$ cat src/rtl/elevator_scheduler.sv
// SCAN-policy elevator scheduler: latches hall presses, picks direction, times travel legs and door dwell.
// Button-to-led latency 3 clk_50 edges; outputs decode state directly, no backpressure.
module elevator_scheduler #(
    parameter int N_FLOORS     = 3,
    parameter int TICK_DIV     = 25_000_000,
    parameter int TRAVEL_TICKS = 4,
    parameter int DOOR_TICKS   = 6
) (
    input  logic                clk_50,
    input  logic                rst_n,
    input  logic [N_FLOORS-1:0] button_n,
    output logic [N_FLOORS-1:0] led,
    output logic [N_FLOORS-1:0] floor,
    output logic                door,
    output logic                moving,
    output logic                dir_up
);
    localparam int PW   = $clog2(TICK_DIV + 1);
    localparam int MAXT = (TRAVEL_TICKS > DOOR_TICKS) ? TRAVEL_TICKS : DOOR_TICKS;
    localparam int TW   = $clog2(MAXT + 1);
    localparam logic [PW-1:0]       PRESC_LAST  = PW'(TICK_DIV - 1);
    localparam logic [TW-1:0]       TRAVEL_LAST = TW'(TRAVEL_TICKS - 1);
    localparam logic [TW-1:0]       DOOR_LAST   = TW'(DOOR_TICKS - 1);
    localparam logic [N_FLOORS-1:0] ONE         = N_FLOORS'(1);

    typedef enum logic [1:0] {IDLE, MOVE_UP, MOVE_DOWN, DOOR_OPEN} state_t;
    state_t state, state_nxt;

    logic [N_FLOORS-1:0] sync1, sync2, sync_prev, press;
    logic [N_FLOORS-1:0] req, req_nxt, floor_nxt;
    logic [PW-1:0]       presc;
    logic [TW-1:0]       tcnt;
    logic dir_nxt, tick, last_tick, restart, tmr_clr;
    logic above, below, req_here, press_here;

    // Synchronisers idle at 1 so a button held through reset is not seen as a press.
    always_ff @(posedge clk_50 or negedge rst_n) begin
        if (!rst_n) begin
            sync1     <= '1;
            sync2     <= '1;
            sync_prev <= '1;
        end else begin
            sync1     <= button_n;
            sync2     <= sync1;
            sync_prev <= sync2;
        end
    end

    assign press      = sync_prev & ~sync2;
    assign tick       = (presc == PRESC_LAST);
    assign last_tick  = tick && (tcnt == ((state == DOOR_OPEN) ? DOOR_LAST : TRAVEL_LAST));
    assign req_here   = |(req & floor);
    assign press_here = |(press & floor);
    assign below      = |(req & (floor - ONE));
    assign above      = |(req & ~(floor | (floor - ONE)));

    always_comb begin
        state_nxt = state;
        floor_nxt = floor;
        dir_nxt   = dir_up;
        restart   = 1'b0;
        req_nxt   = req | press;
        case (state)
            IDLE: begin
                req_nxt = req | (press & ~floor);
                if (press_here || req_here) begin
                    state_nxt = DOOR_OPEN;
                end else if (above && (dir_up || !below)) begin
                    state_nxt = MOVE_UP;
                    dir_nxt   = 1'b1;
                end else if (below) begin
                    state_nxt = MOVE_DOWN;
                    dir_nxt   = 1'b0;
                end
            end
            MOVE_UP: begin
                if (last_tick && !floor[N_FLOORS-1]) begin
                    floor_nxt = floor << 1;
                    if (|(req & floor_nxt)) state_nxt = DOOR_OPEN;
                end
            end
            MOVE_DOWN: begin
                if (last_tick && !floor[0]) begin
                    floor_nxt = floor >> 1;
                    if (|(req & floor_nxt)) state_nxt = DOOR_OPEN;
                end
            end
            DOOR_OPEN: begin
                req_nxt = req | (press & ~floor);
                if (press_here)     restart   = 1'b1;
                else if (last_tick) state_nxt = IDLE;
            end
            default: state_nxt = IDLE;
        endcase
        // Serving a floor retires its request on the same edge the door opens.
        if (state_nxt == DOOR_OPEN && state != DOOR_OPEN) req_nxt = req_nxt & ~floor_nxt;
        tmr_clr = restart || (state_nxt != state) || (floor_nxt != floor);
    end

    always_ff @(posedge clk_50 or negedge rst_n) begin
        if (!rst_n) begin
            state  <= IDLE;
            req    <= '0;
            floor  <= ONE;
            dir_up <= 1'b1;
            presc  <= '0;
            tcnt   <= '0;
        end else begin
            state  <= state_nxt;
            req    <= req_nxt;
            floor  <= floor_nxt;
            dir_up <= dir_nxt;
            if (tmr_clr) begin
                presc <= '0;
                tcnt  <= '0;
            end else if (tick) begin
                presc <= '0;
                tcnt  <= last_tick ? '0 : tcnt + TW'(1);
            end else begin
                presc <= presc + PW'(1);
            end
        end
    end

    assign led    = req;
    assign door   = (state == DOOR_OPEN);
    assign moving = (state == MOVE_UP) || (state == MOVE_DOWN);
endmodule

$ cat config.mk
export PLATFORM = asap7
export DESIGN_NAME = elevator_scheduler
export DESIGN_NICKNAME = d
export VERILOG_FILES = /design/src/rtl/elevator_scheduler.sv
export SDC_FILE = /design/constraint.sdc
export NUM_CORES = 1
export LEC_CHECK = 0
export BUFFER_PORTS_ARGS = -buffer_cell BUFx2_ASAP7_75t_R
export CAP_MARGIN = 20
export CORE_ASPECT_RATIO = 1.5
export CORE_MARGIN = 1
export CORE_UTILIZATION = 35
export CORNER = BC
export DETAILED_ROUTE_END_ITERATION = 8
export PLACE_DENSITY = 0.53
export RECOVER_POWER = 50
export SLEW_MARGIN = 10
export SYNTH_ARGS = -nofsm -noshare
export SYNTH_HDL_FRONTEND = slang
export SYNTH_SLANG_ARGS = --single-unit
$ cat constraint.sdc
# times in ps, capacitances in fF
create_clock -name clk_50 -period 340 [get_ports clk_50]
set_input_delay 68 -clock clk_50 [delete_from_list [all_inputs] [get_ports clk_50]]
set_output_delay 68 -clock clk_50 [all_outputs]
set_load 3 [all_outputs]
$ cat asap7_excerpts/config.mk
# From asap7/config.mk (excerpt)
# The design's config.mk overrides what is set with ?=.
export DONT_USE_CELLS          = *x1p*_ASAP7* *xp*_ASAP7*
export DONT_USE_CELLS          += SDF* ICG*
export MIN_ROUTING_LAYER       ?= M2
export MIN_CLK_ROUTING_LAYER   ?= M4
export MAX_ROUTING_LAYER       ?= M7
$ cat asap7_excerpts/tech.lef
# From asap7/lef/asap7_tech_1x_201209.lef (excerpt)
LAYER M1
  TYPE ROUTING ;
  DIRECTION VERTICAL ;
  PITCH 0.036 ;
  WIDTH 0.018 ;
END M1
LAYER M2
  TYPE ROUTING ;
  DIRECTION HORIZONTAL ;
  WIDTH 0.018 ;
  PITCH 0.045 0.036 ;
END M2
LAYER M3
  TYPE ROUTING ;
  DIRECTION VERTICAL ;
  PITCH 0.036 ;
  WIDTH 0.018 ;
END M3
LAYER M4
  TYPE ROUTING ;
  DIRECTION HORIZONTAL ;
  PITCH 0.048 ;
  WIDTH 0.024 ;
END M4
LAYER M5
  TYPE ROUTING ;
  DIRECTION VERTICAL ;
  PITCH 0.048 ;
  WIDTH 0.024 ;
END M5
LAYER M6
  TYPE ROUTING ;
  DIRECTION HORIZONTAL ;
  PITCH 0.064 ;
  WIDTH 0.032 ;
END M6
LAYER M7
  TYPE ROUTING ;
  DIRECTION VERTICAL ;
  PITCH 0.064 ;
  WIDTH 0.032 ;
  TYPE ROUTING ;
  DIRECTION VERTICAL ;
END M7
# From asap7/lef/asap7sc7p5t_28_R_1x_220121a.lef (excerpt)
SITE asap7sc7p5t
  CLASS CORE ;
  SIZE 0.054 BY 0.270 ;
END asap7sc7p5t
$ cat asap7_excerpts/setRC.tcl
# From asap7/setRC.tcl (excerpt)
# kohm/um and fF/um, for estimates until the routed wires are extracted.
set_layer_rc -layer M2 -resistance 4.62311E-02 -capacitance 1.84542E-01
set_layer_rc -layer M3 -resistance 3.63251E-02 -capacitance 1.53955E-01
set_layer_rc -layer M4 -resistance 2.03083E-02 -capacitance 1.89434E-01
set_layer_rc -layer M5 -resistance 1.93005E-02 -capacitance 1.71593E-01
set_layer_rc -layer M6 -resistance 1.18619E-02 -capacitance 1.76146E-01
set_layer_rc -layer M7 -resistance 1.25311E-02 -capacitance 1.47030E-01
set_wire_rc -signal -resistance 3.23151E-02 -capacitance 1.73323E-01
set_wire_rc -clock -resistance 5.13971E-02 -capacitance 1.44549E-01
$ cat asap7_excerpts/cells.lib
/* Excerpt of the cell library that the flow read, with its values unchanged. It holds, for a
   selection of cell families, the type with the most total area after synthesis of run 1. It also
   covers part of the worst setup path after synthesis of run 1. Some of that path's arcs have their
   delay table, in full. Where several tables fit an arc's edges, the slowest sets its delay; tables
   that set no delay on this path are left out. Further tables are examples, with their first few
   index points only. All files have the units and conditions of the first. Other cells, attributes
   and tables are omitted. */
/* asap7/lib/NLDM/asap7sc7p5t_INVBUF_RVT_FF_nldm_220122.lib.gz */
library (asap7sc7p5t_INVBUF_RVT_FF_nldm_211120) {
  delay_model : table_lookup;
  capacitive_load_unit (1,ff);
  leakage_power_unit : "1pW";
  time_unit : "1ps";
  voltage_unit : "1V";
  input_threshold_pct_fall : 50;
  input_threshold_pct_rise : 50;
  nom_temperature : 0;
  nom_voltage : 0.77;
  output_threshold_pct_fall : 50;
  output_threshold_pct_rise : 50;
  slew_lower_threshold_pct_fall : 10;
  slew_lower_threshold_pct_rise : 10;
  slew_upper_threshold_pct_fall : 90;
  slew_upper_threshold_pct_rise : 90;
  operating_conditions (PVT_0P77V_0C) {
    process : 1;
    temperature : 0;
    voltage : 0.77;
  }
  cell (INVx1_ASAP7_75t_R) {
    area : 0.04374;
    leakage_power () {
      value : 32.6162;
    }
    pin (Y) {
      direction : output;
      function : "!A";
    }
    pin (A) {
      direction : input;
      capacitance : 0.683716;
    }
  }
}
/* asap7/lib/NLDM/asap7sc7p5t_OA_RVT_FF_nldm_211120.lib.gz */
library (asap7sc7p5t_OA_RVT_FF_nldm_211120) {
  lu_table_template (delay_template_7x7_x1) {
    variable_1 : input_net_transition;
    variable_2 : total_output_net_capacitance;
  }
  cell (OA211x2_ASAP7_75t_R) {
    area : 0.11664;
    pin (Y) {
      direction : output;
      function : "(A1 * B * C) + (A2 * B * C)";
      timing () {
        related_pin : "B";
        timing_sense : positive_unate;
        timing_type : combinational;
        when : "(A1 * A2 * C)";
        cell_fall (delay_template_7x7_x1) {
          index_1 ("5, 10, 20, 40, 80, 160, 320");
          index_2 ("1.44, 2.88, 5.76, 11.52, 23.04, 46.08, 92.16");
          values ( \
            "25.5709, 28.4498, 33.0229, 40.6906, 54.6497, 81.6411, 135.344", \
            "27.1545, 30.0301, 34.6137, 42.2793, 56.2518, 83.2508, 136.919", \
            "30.2822, 33.1619, 37.7473, 45.4664, 59.4371, 86.4662, 140.152", \
            "37.2423, 40.0897, 44.6696, 52.339, 66.1468, 93.1346, 146.809", \
            "48.6831, 51.7503, 56.5542, 64.3494, 78.3568, 105.297, 158.872", \
            "65.2794, 68.6959, 73.9071, 82.1731, 96.3258, 123.216, 176.919", \
            "90.0987, 93.9446, 99.7867, 108.586, 123.282, 150.49, 204.032" \
          );
        }
      }
    }
    pin (A1) {
      direction : input;
      capacitance : 0.541166;
    }
    pin (A2) {
      direction : input;
      capacitance : 0.570419;
    }
    pin (B) {
      direction : input;
      capacitance : 0.437017;
    }
    pin (C) {
      direction : input;
      capacitance : 0.447261;
    }
  }
  cell (OAI21x1_ASAP7_75t_R) {
    area : 0.11664;
    leakage_power () {
      value : 91.5746;
    }
    pin (Y) {
      direction : output;
      function : "(!A1 * !A2) + (!B)";
    }
    pin (A1) {
      direction : input;
      capacitance : 1.23921;
    }
    pin (A2) {
      direction : input;
      capacitance : 1.07892;
    }
    pin (B) {
      direction : input;
      capacitance : 1.37889;
    }
  }
}
/* asap7/lib/NLDM/asap7sc7p5t_SIMPLE_RVT_FF_nldm_211120.lib.gz */
library (asap7sc7p5t_SIMPLE_RVT_FF_nldm_250407) {
  lu_table_template (delay_template_7x7) {
    variable_1 : input_net_transition;
    variable_2 : total_output_net_capacitance;
  }
  cell (AND4x2_ASAP7_75t_R) {
    area : 0.11664;
    cell_leakage_power : 82.5272;
    leakage_power () {
      value : 82.5272;
    }
    pin (Y) {
      direction : output;
      function : "(A * B * C * D)";
    }
    pin (A) {
      direction : input;
      capacitance : 0.656848;
    }
    pin (B) {
      direction : input;
      capacitance : 0.613642;
    }
    pin (C) {
      direction : input;
      capacitance : 0.611367;
    }
    pin (D) {
      direction : input;
      capacitance : 0.629098;
    }
  }
  cell (OR5x1_ASAP7_75t_R) {
    area : 0.11664;
    pin (Y) {
      direction : output;
      function : "(A) + (B) + (C) + (D) + (E)";
      timing () {
        related_pin : "C";
        timing_sense : positive_unate;
        timing_type : combinational;
        cell_fall (delay_template_7x7) {
          index_1 ("5, 10, 20, 40, 80, 160, 320");
          index_2 ("0.72, 1.44, 2.88, 5.76, 11.52, 23.04, 46.08");
          values ( \
            "29.7342, 32.9143, 38.0693, 46.563, 61.2939, 88.5743, 141.993", \
            "30.6795, 33.8577, 39.0094, 47.5047, 62.2355, 89.54, 142.947", \
            "32.4741, 35.6496, 40.7989, 49.2955, 64.0319, 91.3211, 144.733", \
            "35.7405, 38.9704, 44.1566, 52.6885, 67.4474, 94.7496, 148.139", \
            "40.6715, 43.9765, 49.3429, 58.0988, 73.124, 100.549, 154.001", \
            "48.8954, 52.3934, 57.9426, 66.8773, 82.0493, 109.69, 163.447", \
            "62.9215, 66.7393, 72.7266, 82.1166, 97.534, 125.382, 179.063" \
          );
        }
      }
    }
    pin (A) {
      direction : input;
      capacitance : 0.56734;
    }
    pin (B) {
      direction : input;
      capacitance : 0.522478;
    }
    pin (C) {
      direction : input;
      capacitance : 0.520474;
    }
    pin (D) {
      direction : input;
      capacitance : 0.52088;
    }
    pin (E) {
      direction : input;
      capacitance : 0.561649;
    }
  }
  cell (XOR2x2_ASAP7_75t_R) {
    area : 0.16038;
    cell_leakage_power : 157.72;
    leakage_power () {
      value : 157.72;
    }
    pin (Y) {
      direction : output;
      function : "(A * !B) + (!A * B)";
    }
    pin (A) {
      direction : input;
      capacitance : 0.995826;
    }
    pin (B) {
      direction : input;
      capacitance : 1.08174;
    }
  }
}
/* asap7/lib/NLDM/asap7sc7p5t_SEQ_RVT_FF_nldm_220123.lib */
library (asap7sc7p5t_SEQ_RVT_FF_nldm_220123) {
  lu_table_template (delay_template_7x7) {
    variable_1 : input_net_transition;
    variable_2 : total_output_net_capacitance;
  }
  power_lut_template (passive_power_template_7x1) {
    variable_1 : input_transition_time;
  }
  cell (DFFASRHQNx1_ASAP7_75t_R) {
    area : 0.37908;
    leakage_power () {
      value : 190.671;
    }
    pin (QN) {
      direction : output;
      function : "IQN";
      timing () {
        related_pin : "CLK";
        timing_sense : non_unate;
        timing_type : rising_edge;
        cell_fall (delay_template_7x7) {
          index_1 ("5, 10, 20, 40, 80, 160, 320");
          index_2 ("0.72, 1.44, 2.88, 5.76, 11.52, 23.04, 46.08");
          values ( \
            "36.5224, 40.4407, 46.7566, 56.3899, 71.9257, 99.6584, 153.253", \
            "38.0546, 41.9779, 48.2945, 57.9249, 73.4601, 101.169, 154.744", \
            "40.8568, 44.7739, 51.0991, 60.73, 76.2625, 103.966, 157.508", \
            "45.0069, 48.9207, 55.2367, 64.8754, 80.4174, 108.155, 161.747", \
            "50.5199, 54.4289, 60.7485, 70.3828, 85.9414, 113.695, 167.257", \
            "57.7569, 61.6462, 67.9493, 77.5765, 93.1119, 120.851, 174.49", \
            "66.8251, 70.6945, 76.9778, 86.5942, 102.135, 129.85, 183.41" \
          );
        }
      }
    }
    pin (CLK) {
      direction : input;
      capacitance : 0.503152;
      internal_power () {
        when : "(!D * !RESETN * !SETN * !QN)";
        rise_power (passive_power_template_7x1) {
          index_1 ("5, 10, 20");
          values ( \
            "0.3345, 0.32966, 0.324972" \
          );
        }
      }
    }
    pin (D) {
      direction : input;
      capacitance : 0.623429;
    }
    pin (RESETN) {
      direction : input;
      capacitance : 0.802909;
    }
    pin (SETN) {
      direction : input;
      capacitance : 1.16446;
    }
    ff (IQN,IQNN) {
      clear : "!SETN";
      clocked_on : "CLK";
      next_state : "!D";
      preset : "!RESETN";
    }
  }
}
* Word level (Yosys, flattened, before mapping)
Index checks and enable logic that the tools add are counted.
** Word-level totals
- Bits in registers :: 46
- Input bits :: 5
- Output and inout bits :: 9
- Word-level logic and storage cells :: 87
** Cells by class
- $add $sub $neg :: 3
- Eq/ne operators :: 9
- Multiplexer cells :: 25
- Bitwise gates (word level) :: 17
- Reduce and logical (&&, ||, !) cells :: 24
** Operators with widths (count)
- 25-bit 2-to-1 mux :: 2
- 25-bit by 1-bit adder with 25-bit output (second input constant) :: 1
- 25-bit == test (second input constant) :: 1
- 3-bit AND :: 8
- 3-bit 2-to-1 mux :: 8
- 2-bit 2-to-1 mux :: 9
- 3-bit OR reduction :: 6
- 3-bit inverter :: 4
- 3-bit bitwise OR :: 3
- 2-bit one-hot mux with 4 select lines :: 1
- 2-bit == test (second input constant) :: 3
- 3-bit one-hot mux with 2 select lines :: 1
- 1-bit logical AND :: 5
- 1-bit logical OR :: 5
- 1-bit 2-to-1 mux :: 4
- 2-bit nonzero test :: 2
- 3-bit by 1-bit adder with 3-bit output (second input constant) :: 1
- 3-bit by 2-bit AND with 3-bit output :: 1
- 3-bit == test :: 1
- 1-bit zero test :: 3
- 3-bit inequality test :: 1
- 3-bit AND reduction :: 1
- 3-bit by 1-bit subtractor with 3-bit output (second input constant) :: 1
- 2-bit by 1-bit == test with 1-bit output (second input constant) :: 1
- 5 further kinds :: 5

* Logic depth before layout (Yosys ltp)
Gate-level depths: netlist of run 1.
- Word-level depth :: 13
- Depth in mapped cells :: 11
- Mapped depth without buffers :: 9

* Worst setup path before layout of run 1
OpenSTA, ideal clock, no wires.
- Path type :: reg-to-reg
- From :: register presc[0]
- To :: register presc[15]
- Setup time :: 14.9 ps
- Arrival :: 290.2 ps
- Data required time :: 325.1 ps
- Path slack :: 34.8 ps
- Stages on the path, launching flop included :: 12
- Path buffers :: 3
- Clock period less this slack :: 305.2 ps
- Cells stage by stage :: DFFASRHQNx1 OR4x2 OR2x2 BUFx6f OR3x1 OR5x1 OA211x2 NOR2x1 OA21x2 BUFx6f BUFx6f AND4x2
** On the way
- Longest elaborated chain between the ends :: 9
- Elaborated cells on any way between the ends :: 19
- Those cells by class :: 1 x add/sub; 3 x eq/ne; 10 x mux; 5 x reduce/logical
** RTL lines
- start: declaration :: RTL line 31 : logic [PW-1:0] presc;
- start signal: assignment :: RTL line 120 : presc <= presc + PW'(1);
- 25-bit == test :: RTL line 50 : assign tick = (presc == PRESC_LAST);
- 1-bit logical AND :: RTL line 51 : assign last_tick = tick && (tcnt == ((state == DOOR_OPEN) ? DOOR_LAST : TRAVEL_LAST));
- 2-bit 2-to-1 mux, or another cell as far along :: RTL line 91 : else if (last_tick) state_nxt = IDLE;
- 2-bit 2-to-1 mux (on tied branches) :: RTL line 90, 77, 83
- 2-bit one-hot mux with 4 select lines :: RTL line 63 : case (state)
- 2-bit inequality test :: RTL line 97 : tmr_clr = restart || (state_nxt != state) || (floor_nxt != floor);
- 1-bit logical OR (2 in series) :: RTL line 97
- 25-bit 2-to-1 mux (*) :: RTL line 113 : if (tmr_clr) begin
Mark *: on every way between the ends. The rest lies on a longest branch, timed or not.
A chain may end at the register's enable or synchronous reset.

* Worst setup path in the final report of run 1
- From :: register presc[19]
- To :: register presc[9]
** On the way
- Longest elaborated chain between the ends :: 9
- Elaborated cells on any way between the ends :: 18
- Those cells by class :: 3 x eq/ne; 10 x mux; 5 x reduce/logical
** RTL lines (RTL line)
- 25-bit == test (*) :: 50
- 1-bit logical AND :: 51
- 2-bit 2-to-1 mux, or another cell as far along :: 91
- 2-bit 2-to-1 mux (on tied branches) :: 90, 77, 83
- 2-bit one-hot mux with 4 select lines :: 63
- 2-bit inequality test :: 97
- 1-bit logical OR (2 in series) :: 97
- 25-bit 2-to-1 mux (*) :: 113
Marked as above.

* Cells and area after synthesis of run 1, for the excerpt's cell types
** Cells by type
- DFFASRHQNx1 :: count 46, area of all instances 17.438 um^2
- AND4x2 :: count 21, area of all instances 2.449 um^2
- XOR2x2 :: count 13, area of all instances 2.085 um^2
- INVx1 :: count 36, area of all instances 1.575 um^2
- OAI21x1 :: count 12, area of all instances 1.400 um^2
- OA211x2 :: count 8, area of all instances 0.933 um^2
- OR5x1 :: count 2, area of all instances 0.233 um^2
- other types (29) :: count 125, area of all instances 13.472 um^2
- total :: count 263, area of all instances 39.585 um^2

* Slew, load and delay along the worst setup path after synthesis of run 1
OpenSTA, ideal clock, no wires.
** Launch
- Path type :: reg-to-reg
- Launch clock arrival :: 0.0 ps
** Arcs
- DFFASRHQNx1 :: arc CLK -> QN, edge in and out rise -> fall, slew at the input 0.0 ps, fanout 5, load capacitance 4.08 fF, arc delay 49.2 ps
- OR4x2 :: arc D -> Y, edge in and out fall -> fall, slew at the input 32.5 ps, fanout 6, load capacitance 4.11 fF, arc delay 41.0 ps
- OR2x2 :: arc B -> Y, edge in and out fall -> fall, slew at the input 19.2 ps, fanout 1, load capacitance 1.33 fF, arc delay 20.3 ps
- BUFx6f :: arc A -> Y, edge in and out fall -> fall, slew at the input 8.0 ps, fanout 9, load capacitance 7.33 fF, arc delay 15.1 ps
- OR3x1 :: arc C -> Y, edge in and out fall -> fall, slew at the input 9.6 ps, fanout 3, load capacitance 1.81 fF, arc delay 24.2 ps
- OR5x1 :: arc C -> Y, edge in and out fall -> fall, slew at the input 14.4 ps, fanout 1, load capacitance 0.43 fF, arc delay 30.2 ps
- OA211x2 :: arc B -> Y, edge in and out fall -> fall, slew at the input 9.7 ps, fanout 4, load capacitance 3.46 fF, arc delay 30.9 ps
- NOR2x1 :: arc B -> Y, edge in and out fall -> rise, slew at the input 16.3 ps, fanout 1, load capacitance 0.65 fF, arc delay 8.2 ps
- OA21x2 :: arc A2 -> Y, edge in and out rise -> rise, slew at the input 10.4 ps, fanout 1, load capacitance 1.33 fF, arc delay 16.5 ps
- BUFx6f :: arc A -> Y, edge in and out rise -> rise, slew at the input 8.4 ps, fanout 10, load capacitance 7.58 fF, arc delay 14.9 ps
- BUFx6f :: arc A -> Y, edge in and out rise -> rise, slew at the input 11.0 ps, fanout 10, load capacitance 6.13 fF, arc delay 14.9 ps
- AND4x2 :: arc C -> Y, edge in and out rise -> rise, slew at the input 9.5 ps, fanout 1, load capacitance 0.62 fF, arc delay 24.8 ps
** End of the path
- Arrival :: 290.3 ps
- Data required time :: 325.1 ps
- Path slack :: 34.8 ps

==> results of run 1 <==
## power by group through the flow
stage / logic [W] / clock network (W) / registers, W
final: 0.0000604 / 0.000119 / 0.000144
after global routing: 0.0000639 / 0.000127 / 0.000145
after CTS: 0.0000609 / 0.000123 / 0.000144
after detailed placement: 0.0000607 / 0 / 0.000149
after global placement: 0.0000604 / 0 / 0.000149
after floorplan: 0.0000447 / 0 / 0.000151
## final cells by class
type	instances	area [sq um]	share of cell area [%]
timing repair buffer	25	2.06	4.52
sequential	46	17.4	38.4
clock buffer	5	0.510	1.12
multi-input combinational	166	18.8	41.4
tie	46	2.01	4.43
clock inverter	3	0.292	0.641
inverter	36	1.57	3.46
tap	94	2.74	6.03
## synth_stat cells
library cell,instances
DFFASRHQNx1,46
INVx1,36
AND4x2,21
OR3x1,16
XOR2x2,13
OAI21x1,12
OR4x1,12
NAND2x1,10
AND3x1,9
BUFx6f,8
OA211x2,8
OA21x2,7
OA22x2,7
AND3x2,6
AND2x2,5
AO21x1,5
OR2x2,5
BUFx2,4
OR3x4,4
OR4x2,4
XNOR2x2,4
NOR2x1,3
AO22x1,2
BUFx4f,2
NOR3x1,2
OR5x1,2
AND4x1,1
AND5x1,1
AO31x2,1
AO32x1,1
AOI21x1,1
OA31x2,1
OA33x2,1
OAI22x1,1
OR2x4,1
TIEHIx1,1
## metal layers
metal / share of wire (%) / vias to the layer above / GRT usage [%] / routed length (microns)
M7: 0 / - / 0 / 0
M6: 0 / 0 / 0 / 0
M5: 2.1 / 0 / 1.74 / 16
M4: 5.2 / 14 / 1.28 / 39
M3: 59 / 95 / 14.2 / 446
M2: 34 / 1505 / 11.4 / 253
M1: - / 1011 / - / -
## state kept, by name, summed over array words and instances (netlist names)
| name | cells |
|---|---|
| state | 2 |
| dir_up | 1 |
| sync1 | 3 |
| floor | 3 |
| presc | 25 |
| sync_prev | 3 |
| sync2 | 3 |
| led | 3 |
| tcnt | 3 |
## path summary, 6_finish.rpt
check                            startpoint           end  slack (ps)  depth (start not counted)
worst max-delay path              presc[19]      presc[9]          20                          9
worst min-delay path            button_n[0]      sync1[0]          19                          1
worst max register to register    presc[19]      presc[9]          20                          9
worst min register to register     sync1[2]      sync2[2]          28                          1
max in group asynchronous             rst_n  sync_prev[1]         222                          1
min in group asynchronous             rst_n        led[0]          50                          1
## logic make-up (layout without fill, tap and decap cells)
group | after synthesis | count (layout) | share of synthesized area [%]
compound gates | 47 | 47 | 14.5
xor+xnor | 17 | 17 | 6.89
buf+inv | 50 | 69 | 8.25
flops | 46 | 46 | 44.1
other cells | 1 | 46 | 0.110
simple gates | 102 | 102 | 26.2
## through the flow
stage / cells / instance area, sq um / hold slack [ps] / setup WS, ps / util [%]
finish: 421 / 45.5 / 19.0 / 20.1 / 41.5
CTS: 421 / 45.5 / 18.5 / 20.0 / 41.5
detailed placement: 413 / 44.7 / 31.4 / 24.0 / 40.7
global placement: 413 / 44.7 / 31.1 / 25.7 / 40.7
floorplan: 308 / 41.6 / 30.8 / 34.8 / -
global route: 421 / 45.5 / 17.2 / 11.7 / 41.5
==> metrics.md, run 1 <==
| Metric | Value |
|---|---|
| CTS tree | done |
| Final hold violations | 0 |
| Power density cells | between 7000 and 8000 mW/mm^2 |
| Die height | about 15 microns |
| Max-slew headroom | 45.7% |
| Crit path required time | 370 ps |
| Grt total ovfl | 0 |
| Comb power frac | approximately a fifth |
| Slew Limit Fails | 0 |
| Clk pwr share | a little under two fifths |
| Nets | 331 |
| Fill count | between 500 and 600 |
| Internal power | between 0.0002 and 0.00025 W |
| Crit path largest cell delay | 54 ps |
| Final wirelength | 755 microns |
| Post-cts resize count | 0 |
| Post-Syn Instances | 263 |
| DP HPWL | around 560 microns |
| Die width | 10.7 microns |
| CTS buffer count | 5 |
| FF+latch count, synth | between 40 and 50 |
| Via count | 2625 |
| # rows | 47 |
| Initial Util | 36.1% |
| Static leakage | 22.7 nW |
| Commonest non-fill, non-tap cells in the layout | 46 x DFFASRHQNx1, 46 x TIEHIx1, 36 x INVx1 |
| Area Growth Syn to Fin | 14.8% |
| Setup TNS | 0 ps |
| Hold bufs inserted after CTS | 0 |
| Number of H-tree levels | 2 |
| Yosys top cell area share | 44.1% |
| Number of clock sinks | 46 |
| Final worst-path cycle share | 94.1% |
| CP Launch Type | flip-flop |
| VDD IR-drop max | 2430 uV |
| Routed vias/inst | 6.24 |
| Worst-path cell chain | OR4x2 -> OR5x1 -> OR3x1 -> OA31x2 -> AO22x1 -> XNOR2x2 -> OA21x2 -> BUFx6f -> AND4x2 |
| Max FO, Critical Path | 13 |
| Final Skew | 4.81 ps |
| Share of layout cells above drive strength 1 | 37.0% |
| CTS root buf | BUFx4 |
| Vias in the first global route | 2494 |
| Final Setup Violations | 0 |
| Min Clock Period, post-route | 320 ps |
| Cell taking the most area after synthesis | DFFASRHQNx1 |
| Core area | 110 sq um |
| Clk slew on worst S/H paths | 23 ps |
| Netlist cell types | 36 |
| F_max | 3130 MHz |
| Postcts setup bufs | 0 |
| Slowest library cell on the worst path | DFFASRHQNx1 |
| # DRC | 0 |
| Net Sw Power | 0.000115 W |
| WS Path Type | reg2reg |
| Crit path max-delay family | simple AND/OR/NAND/NOR gates |
| Largest net degree at the start of global routing | 47 |
| Clock Latency Late Sink | between 40 and 50 ps |
| Net Sw Frac | 35.6% |
| PortBufs | 13 |
| Synthesized area | slightly below 40 sq um |
| Worst Setup End Kind | flip-flop |
| Ports | 14 |
| Final Wtd Congestion | 0.589 |
| Maximum clock path buffer count | 2 |
| Total power | roughly 0.00032 W |
| Die Footprint | 161 sq um |
| Power share of the sequential group | 44.6% |
| Measured slew at the worst slew-check pin | 174 ps |
| Unrepaired setup endpoints after global routing | no |
| Seq/Total Area, Yosys | 44.1% |
| WL per Instance | around 1.8 microns |
| GRT Overall Usage | between 5 and 6% |
| Syn_area_per_cell | 0.151 sq um |
| # diodes | 0 |
| Detailed Route Iter0 Violations | 57 |
| Syn. warnings | 1 |
| Status | finished clean |
| Synth area leaders | DFFASRHQNx1 44%, AND4x2 6.2%, XOR2x2 5.3% |
| Worst EP arrival | 350 ps |
| Worst hold path type | in2reg |
| Max-Cap Viols | 0 |
| DR pass1 iterations | 3 |
| First-pass GRT wire length | 1220 microns |
| CP Buf/Inv Count | 1 |
| Detail Route Antenna Nets | 0 |
Power figures use the tool's default switching activity.
==> run 2: changes to the inputs <==
==> constraint.sdc (replaced) <==
# times in ps, capacitances in fF
create_clock -name clk_50 -period 340 [get_ports clk_50]
set_input_delay 0 -clock clk_50 [delete_from_list [all_inputs] [get_ports clk_50]]
set_output_delay 0 -clock clk_50 [all_outputs]
set_load 3 [all_outputs]
==> run 2 against run 1 <==
Against the previous run: sequential power about the same; combinational power is 7.6% higher; power increased by 1.4%; first-iteration DRC count down 16%; sequential share of layout area fell by 1.1 points; critical path depth unchanged; utilization is 1.2 points higher; clock power barely moved; die area unchanged; global-route usage rose by 0.17 points; hold slack worse by 12 ps; largest power group unchanged.
==> metrics.md, run 2 (synthesis gave the netlist of run 1 again) <==
| Metric | Value |
|---|---|
| Status | finished clean (unchanged) |
| Vias in the first global route | 2592 (was 2494) |
| GRT Overall Usage | 6.15% (was 5.98%) |
| Static leakage | 23.5 nW (was 22.7 nW) |
| Slew Limit Fails | 0 (unchanged) |
| Area Growth Syn to Fin | 18.2% (was 14.8%) |
| Die Footprint | 161 sq um (unchanged) |
| VDD IR-drop max | 2440 uV (was 2430 uV) |
| Post-placement cell area | 44.7 sq um (unchanged) |
| F_max | 3130 MHz (about the same) |
| Max FFs per register | 25 (unchanged) |
| Largest net degree at the start of global routing | 45 (was 47) |
| Nets | 349 (was 331) |
| Via count | 2672 (was 2625) |
| Register area | 17.4 sq um (unchanged) |
| PortBufs | 13 (unchanged) |
| Area occupied by multi-input gates | 18.8 sq um (unchanged) |
| Worst EP arrival | 350 ps (about the same) |
| Die height | 15.0 microns (unchanged) |
| # DRC | 0 (unchanged) |
| M3 wire length | 453 microns (was 446 microns) |
| Setup TNS | 0 ps (unchanged) |
| Top reg by flops | presc (unchanged) |
| Fin area | 46.8 sq um (was 45.5 sq um) |
| Worst Setup End Kind | flip-flop (unchanged) |
| First-pass GRT wire length | 1260 microns (was 1220 microns) |
| Power density cells | 7020 mW/mm^2 (was 7120 mW/mm^2) |
| # diodes | 0 (unchanged) |
| Final hold violations | 0 (unchanged) |
| Detail Route Antenna Nets | 0 (unchanged) |
| Final Wtd Congestion | 0.589 (unchanged) |
| CTS tree | done (unchanged) |
| CTS root buf | BUFx4 (unchanged) |
| DP HPWL | 557 microns (unchanged) |
| Unrepaired setup endpoints after global routing | no (unchanged) |
| Final wirelength | 768 microns (was 755 microns) |
| Ports | 14 (unchanged) |
| Final Setup Violations | 0 (unchanged) |
| Maximum clock path buffer count | 2 (unchanged) |
| DR pass1 iterations | 4 (was 3) |
| WS Path Type | reg2reg (unchanged) |
| Routed vias/inst | 6.09 (was 6.24) |
| Max-Cap Viols | 0 (unchanged) |
| Min Clock Period, post-route | 319 ps (was 320 ps) |
| Measured slew at the worst slew-check pin | 162 ps (was 174 ps) |
| Final Skew | 4.74 ps (was 4.81 ps) |
| Worst hold path type | in2async (was in2reg) |
| Share of layout cells above drive strength 1 | 40.3% (was 37.0%) |
| Max FO, Critical Path | 13 (unchanged) |
| Clk slew on worst S/H paths | 24 ps (was 23 ps) |
| Die width | 10.7 microns (unchanged) |
| Grt total ovfl | 0 (unchanged) |
| Highest metal used | M5 (unchanged) |
| # rows | 47 (unchanged) |
| Core area | 110 sq um (unchanged) |
| Max-slew headroom | 49.5% (was 45.7%) |
| CTS buffer count | 5 (unchanged) |
| CP Launch Type | flip-flop (unchanged) |
| Number of H-tree levels | 2 (unchanged) |
| Detailed Route Iter0 Violations | 48 (was 57) |
| M2 wire length | 258 microns (was 253 microns) |
| Initial Util | 36.1% (unchanged) |
| Final worst-path cycle share | 93.8% (was 94.1%) |
| WL per Instance | 1.75 microns (was 1.79 microns) |
| Commonest non-fill, non-tap cells in the layout | 46 x DFFASRHQNx1, 46 x TIEHIx1, 36 x INVx1 (unchanged) |
| Clock Latency Late Sink | 45 ps (was 46 ps) |
| WL M4 | 39 microns (unchanged) |
| Fill count | 590 (was 585) |
| Number of clock sinks | 46 (unchanged) |
| Crit path required time | 371 ps (was 370 ps) |
-- run 2: cell types whose count changed in the layout (fill, tap and decap cells not counted) --
cell	previous run	this run
BUFx2	13	31
-- run 2: what timing repair did --
| action | 4_1_cts | 5_1_grt |
|---|---|---|
| endpoints found under the hold margin | 38 | 0 |
| setup buffers | 0 | 0 |
| hold buffers | 18 | 0 |
| resized for setup | 0 | 0 |
-- run 2: worst max-delay path: stages (launching register included) --
cell and delay (ps):
DFFASRHQNx1 54, OR4x2 40, OR5x1 42, OR3x1 28
OA31x2 18, AO22x1 24, XNOR2x2 22, OA21x2 26
BUFx6f 20, AND4x2 26
-- run 2: final timing paths --
kind | startpoint | end | slack (ps) | cells past startpoint
worst max-delay path | presc[19] | presc[9] | 21 | 9
worst min register to register | sync1[2] | sync2[2] | 29 | 1
worst max register to register | presc[19] | presc[9] | 21 | 9
min in group clk_50 | button_n[0] | sync1[0] | 11 | 6
worst min-delay path | rst_n | led[1] | 7 | 3
max in group asynchronous | rst_n | led[2] | 270 | 4
-- run 2: through the flow --
stage                     util (%)  hold slack (ps)  total power, W  std cells  worst slack (ps)
after global routing          42.7             9.10        0.000341        439              11.7
after global placement        40.7             1.14        0.000209        413              25.7
after CTS                     42.7             9.16        0.000333        439              20.0
after floorplan                  -            -25.8        0.000196        308              34.8
final                         42.7             6.82        0.000328        439              21.0
after detailed placement      40.7             1.13        0.000210        413              24.0
-- run 2: per-layer routing --
layer	GRT usage, %	vias up
M4	1.26	12
M7	0	-
M1	-	1047
M3	14.7	92
M6	0	0
M2	11.6	1521
M5	1.74	0
-- run 2: layout make-up --
cell class	count	share of cell area (%)
repair buffers	43	7.20
clock inverters	3	0.623
well taps	94	5.86
multi-input cells	166	40.3
clock buffers	5	1.09
flip-flops and latches	46	37.3
inverters	36	3.37
tie cells	46	4.30
-- run 2: power by group --
part / switching, W / internal, W / total, W
Combinational: 0.0000349 / 0.0000300 / 0.0000650
Sequential: 0.00000496 / 0.000139 / 0.000144
Clock: 0.0000764 / 0.0000424 / 0.000119
==> run 3: changes to the inputs <==
--- a/config.mk
+++ b/config.mk
@@ -7,12 +7,14 @@
 export LEC_CHECK = 0
 export BUFFER_PORTS_ARGS = -buffer_cell BUFx2_ASAP7_75t_R
 export CAP_MARGIN = 20
+export CELL_PAD_IN_SITES_DETAIL_PLACEMENT = 0
+export CELL_PAD_IN_SITES_GLOBAL_PLACEMENT = 2
 export CORE_ASPECT_RATIO = 1.5
 export CORE_MARGIN = 1
 export CORE_UTILIZATION = 35
 export CORNER = BC
 export DETAILED_ROUTE_END_ITERATION = 8
-export PLACE_DENSITY = 0.53
+export PLACE_DENSITY = 0.69
 export RECOVER_POWER = 50
 export SLEW_MARGIN = 10
 export SYNTH_ARGS = -nofsm -noshare
==> run 3 against run 2 <==
Against the previous run: the run now ends with hold timing unresolved; power is 8.7% higher; count of clock-buffer cells in the layout is 2 higher; non-clock buffer count is 1 higher; die area stayed put; cell count is 0.23% higher; critical path type unchanged; largest cell class unchanged; largest power group is now clock; highest routed layer unchanged.
==> metrics.md, run 3 (synthesis gave the netlist of run 1 again) <==
| Metric | Value |
|---|---|
| Unrepaired setup endpoints after global routing | no (unchanged) |
| Max FFs per register | 25 (unchanged) |
| Setup TNS | 0 ps (unchanged) |
| Final Wtd Congestion | 0.594 (was 0.589) |
| Final worst-path cycle share | 93.8% (about the same) |
| Max-slew headroom | 44.9% (was 49.5%) |
| Power density cells | 7520 mW/mm^2 (was 7020 mW/mm^2) |
| Setup WS post-layout | 21.0 ps (about the same) |
| Final hold violations | 3 (was 0) |
| # rows | 47 (unchanged) |
| CTS tree | done (unchanged) |
| Clk slew on worst S/H paths | 23 ps (was 24 ps) |
| Area occupied by multi-input gates | 18.8 sq um (unchanged) |
| PortBufs | 13 (unchanged) |
| Crit path required time | 371 ps (about the same) |
| Maximum clock path buffer count | 2 (unchanged) |
| Final wirelength | 776 microns (was 768 microns) |
| VDD IR-drop max | 3300 uV (was 2440 uV) |
| Initial Util | 36.1% (unchanged) |
| Min Clock Period, post-route | 319 ps (about the same) |
| Clock Latency Late Sink | 45 ps (about the same) |
| GRT Overall Usage | 6.11% (was 6.15%) |
| Slew Limit Fails | 0 (unchanged) |
| Final Skew | 3.94 ps (was 4.74 ps) |
| Routed vias/inst | 6.01 (was 6.09) |
| Commonest non-fill, non-tap cells in the layout | 46 x DFFASRHQNx1, 46 x TIEHIx1, 36 x INVx1 (unchanged) |
| First-pass GRT wire length | 1250 microns (was 1260 microns) |
| Number of clock sinks | 46 (unchanged) |
| Max FO, Critical Path | 13 (unchanged) |
| Postcts setup bufs | 0 (unchanged) |
| Register area | 17.4 sq um (unchanged) |
| Failing checks | hold timing |
| M3 wire length | 453 microns (unchanged) |
| Largest net degree at the start of global routing | 47 (was 45) |
| F_max | 3140 MHz (was 3130 MHz) |
| Detailed Route Iter0 Violations | 89 (was 48) |
| Worst EP arrival | 350 ps (about the same) |
| Number of H-tree levels | 2 (unchanged) |
| Measured slew at the worst slew-check pin | 176 ps (was 162 ps) |
| Worst Setup End Kind | flip-flop (unchanged) |
| Grt total ovfl | 0 (unchanged) |
| Die Footprint | 161 sq um (unchanged) |
| Worst hold path type | in2async (unchanged) |
| CP Launch Type | flip-flop (unchanged) |
| DP HPWL | 572 microns (was 557 microns) |
| WL per Instance | 1.76 microns (was 1.75 microns) |
| Highest metal used | M5 (unchanged) |
| Core area | 110 sq um (unchanged) |
| DP Worst Slack | 27.3 ps (was 24.0 ps) |
| CTS root buf | BUFx4 (unchanged) |
| Status | complete, but fails checks (was finished clean) |
| Top reg by flops | presc (unchanged) |
| Via count | 2643 (was 2672) |
| M2 wire length | 280 microns (was 258 microns) |
| Share of layout cells above drive strength 1 | 40.5% (was 40.3%) |
| # diodes | 0 (unchanged) |
| Fill count | 587 (was 590) |
| Worst hold slack | -0.976 ps (was 6.82 ps) |
| Die height | 15.0 microns (unchanged) |
| Detail Route Antenna Nets | 0 (unchanged) |
| Area Growth Syn to Fin | 19.9% (was 18.2%) |
| R2R cell count | 9 (unchanged) |
| DR pass1 iterations | 4 (unchanged) |
| CTS buffer count | 5 (unchanged) |
| WS Path Type | reg2reg (unchanged) |
| WL M4 | 26 microns (was 39 microns) |
| Static leakage | 24.4 nW (was 23.5 nW) |
| Final Setup Violations | 0 (unchanged) |
| Post-cts resize count | 0 (unchanged) |
| # DRC | 0 (unchanged) |
| Max-Cap Viols | 0 (unchanged) |
| Ports | 14 (unchanged) |
| Nets | 350 (was 349) |
| Vias in the first global route | 2546 (was 2592) |
| Die width | 10.7 microns (unchanged) |
[run 3: cell types whose count changed in the layout (fill, tap and decap cells not counted)]
cell / change
BUFx3: +2
CKINVDCx5p33: +1
BUFx12: +2
BUFx2: -2
BUFx6f: +1
INVx4: -1
INVx5: -2
[run 3: repair_timing]
action	4_1_cts	5_1_grt
endpoints found under the hold margin	38	0
hold buffers	16	0
endpoints found under the setup margin	0	0
[run 3: area by class of cell]
| cell class | instances | share of cell area, % |
|---|---|---|
| clock buffers | 7 | 2.06 |
| clock inverters | 1 | 0.676 |
| inverters | 36 | 3.32 |
| multi-input cells | 166 | 39.7 |
| tie cells | 46 | 4.24 |
| flip-flops and latches | 46 | 36.8 |
| well taps | 94 | 5.78 |
| repair buffers | 44 | 7.47 |
[run 3: layer usage]
| layer | track usage, % | vias to the layer above |
|---|---|---|
| M2 | 11.8 | 1519 |
| M7 | 0 | - |
| M1 | - | 1049 |
| M3 | 14.3 | 63 |
| M5 | 1.76 | 0 |
| M4 | 1.33 | 12 |
| M6 | 0 | 0 |
[run 3: metrics by stage]
stage | power (W) | cell area (sq um) | instances | hold WS, ps | util (%)
final | 0.000357 | 47.4 | 440 | -0.976 | 43.3
after global routing | 0.000370 | 47.4 | 440 | 3.40 | 43.3
after CTS | 0.000361 | 47.4 | 440 | 0.599 | 43.3
after detailed placement | 0.000207 | 45.0 | 416 | 1.14 | 41.0
after global placement | 0.000207 | 45.0 | 416 | 1.08 | 41.0
after floorplan | 0.000196 | 41.6 | 308 | -25.8 | -
[run 3: critical path: stages (launching register included)]
cell,delay [ps]
DFFASRHQNx1,52
OR4x2,41
OR5x1,42
OR3x1,29
OA31x2,18
AO22x1,24
XNOR2x2,23
OA21x2,25
BUFx6f,20
AND4x2,26
[run 3: power by group]
part,total (W),internal [W],switching [W]
sequential,0.000146,0.000140,0.00000665
clock,0.000150,0.0000779,0.0000722
combinational,0.0000605,0.0000280,0.0000324
total,0.000357,0.000245,0.000111
[run 3: path summary, 6_finish.rpt]
kind	from	end	slack, ps
min in group clk_50	button_n[0]	sync1[0]	13
hold / removal	rst_n	led[0]	-1
setup reg to reg	presc[21]	presc[4]	21
setup / recovery	presc[21]	presc[4]	21
max in group asynchronous	rst_n	sync1[2]	277
hold reg to reg	sync1[2]	sync2[2]	30
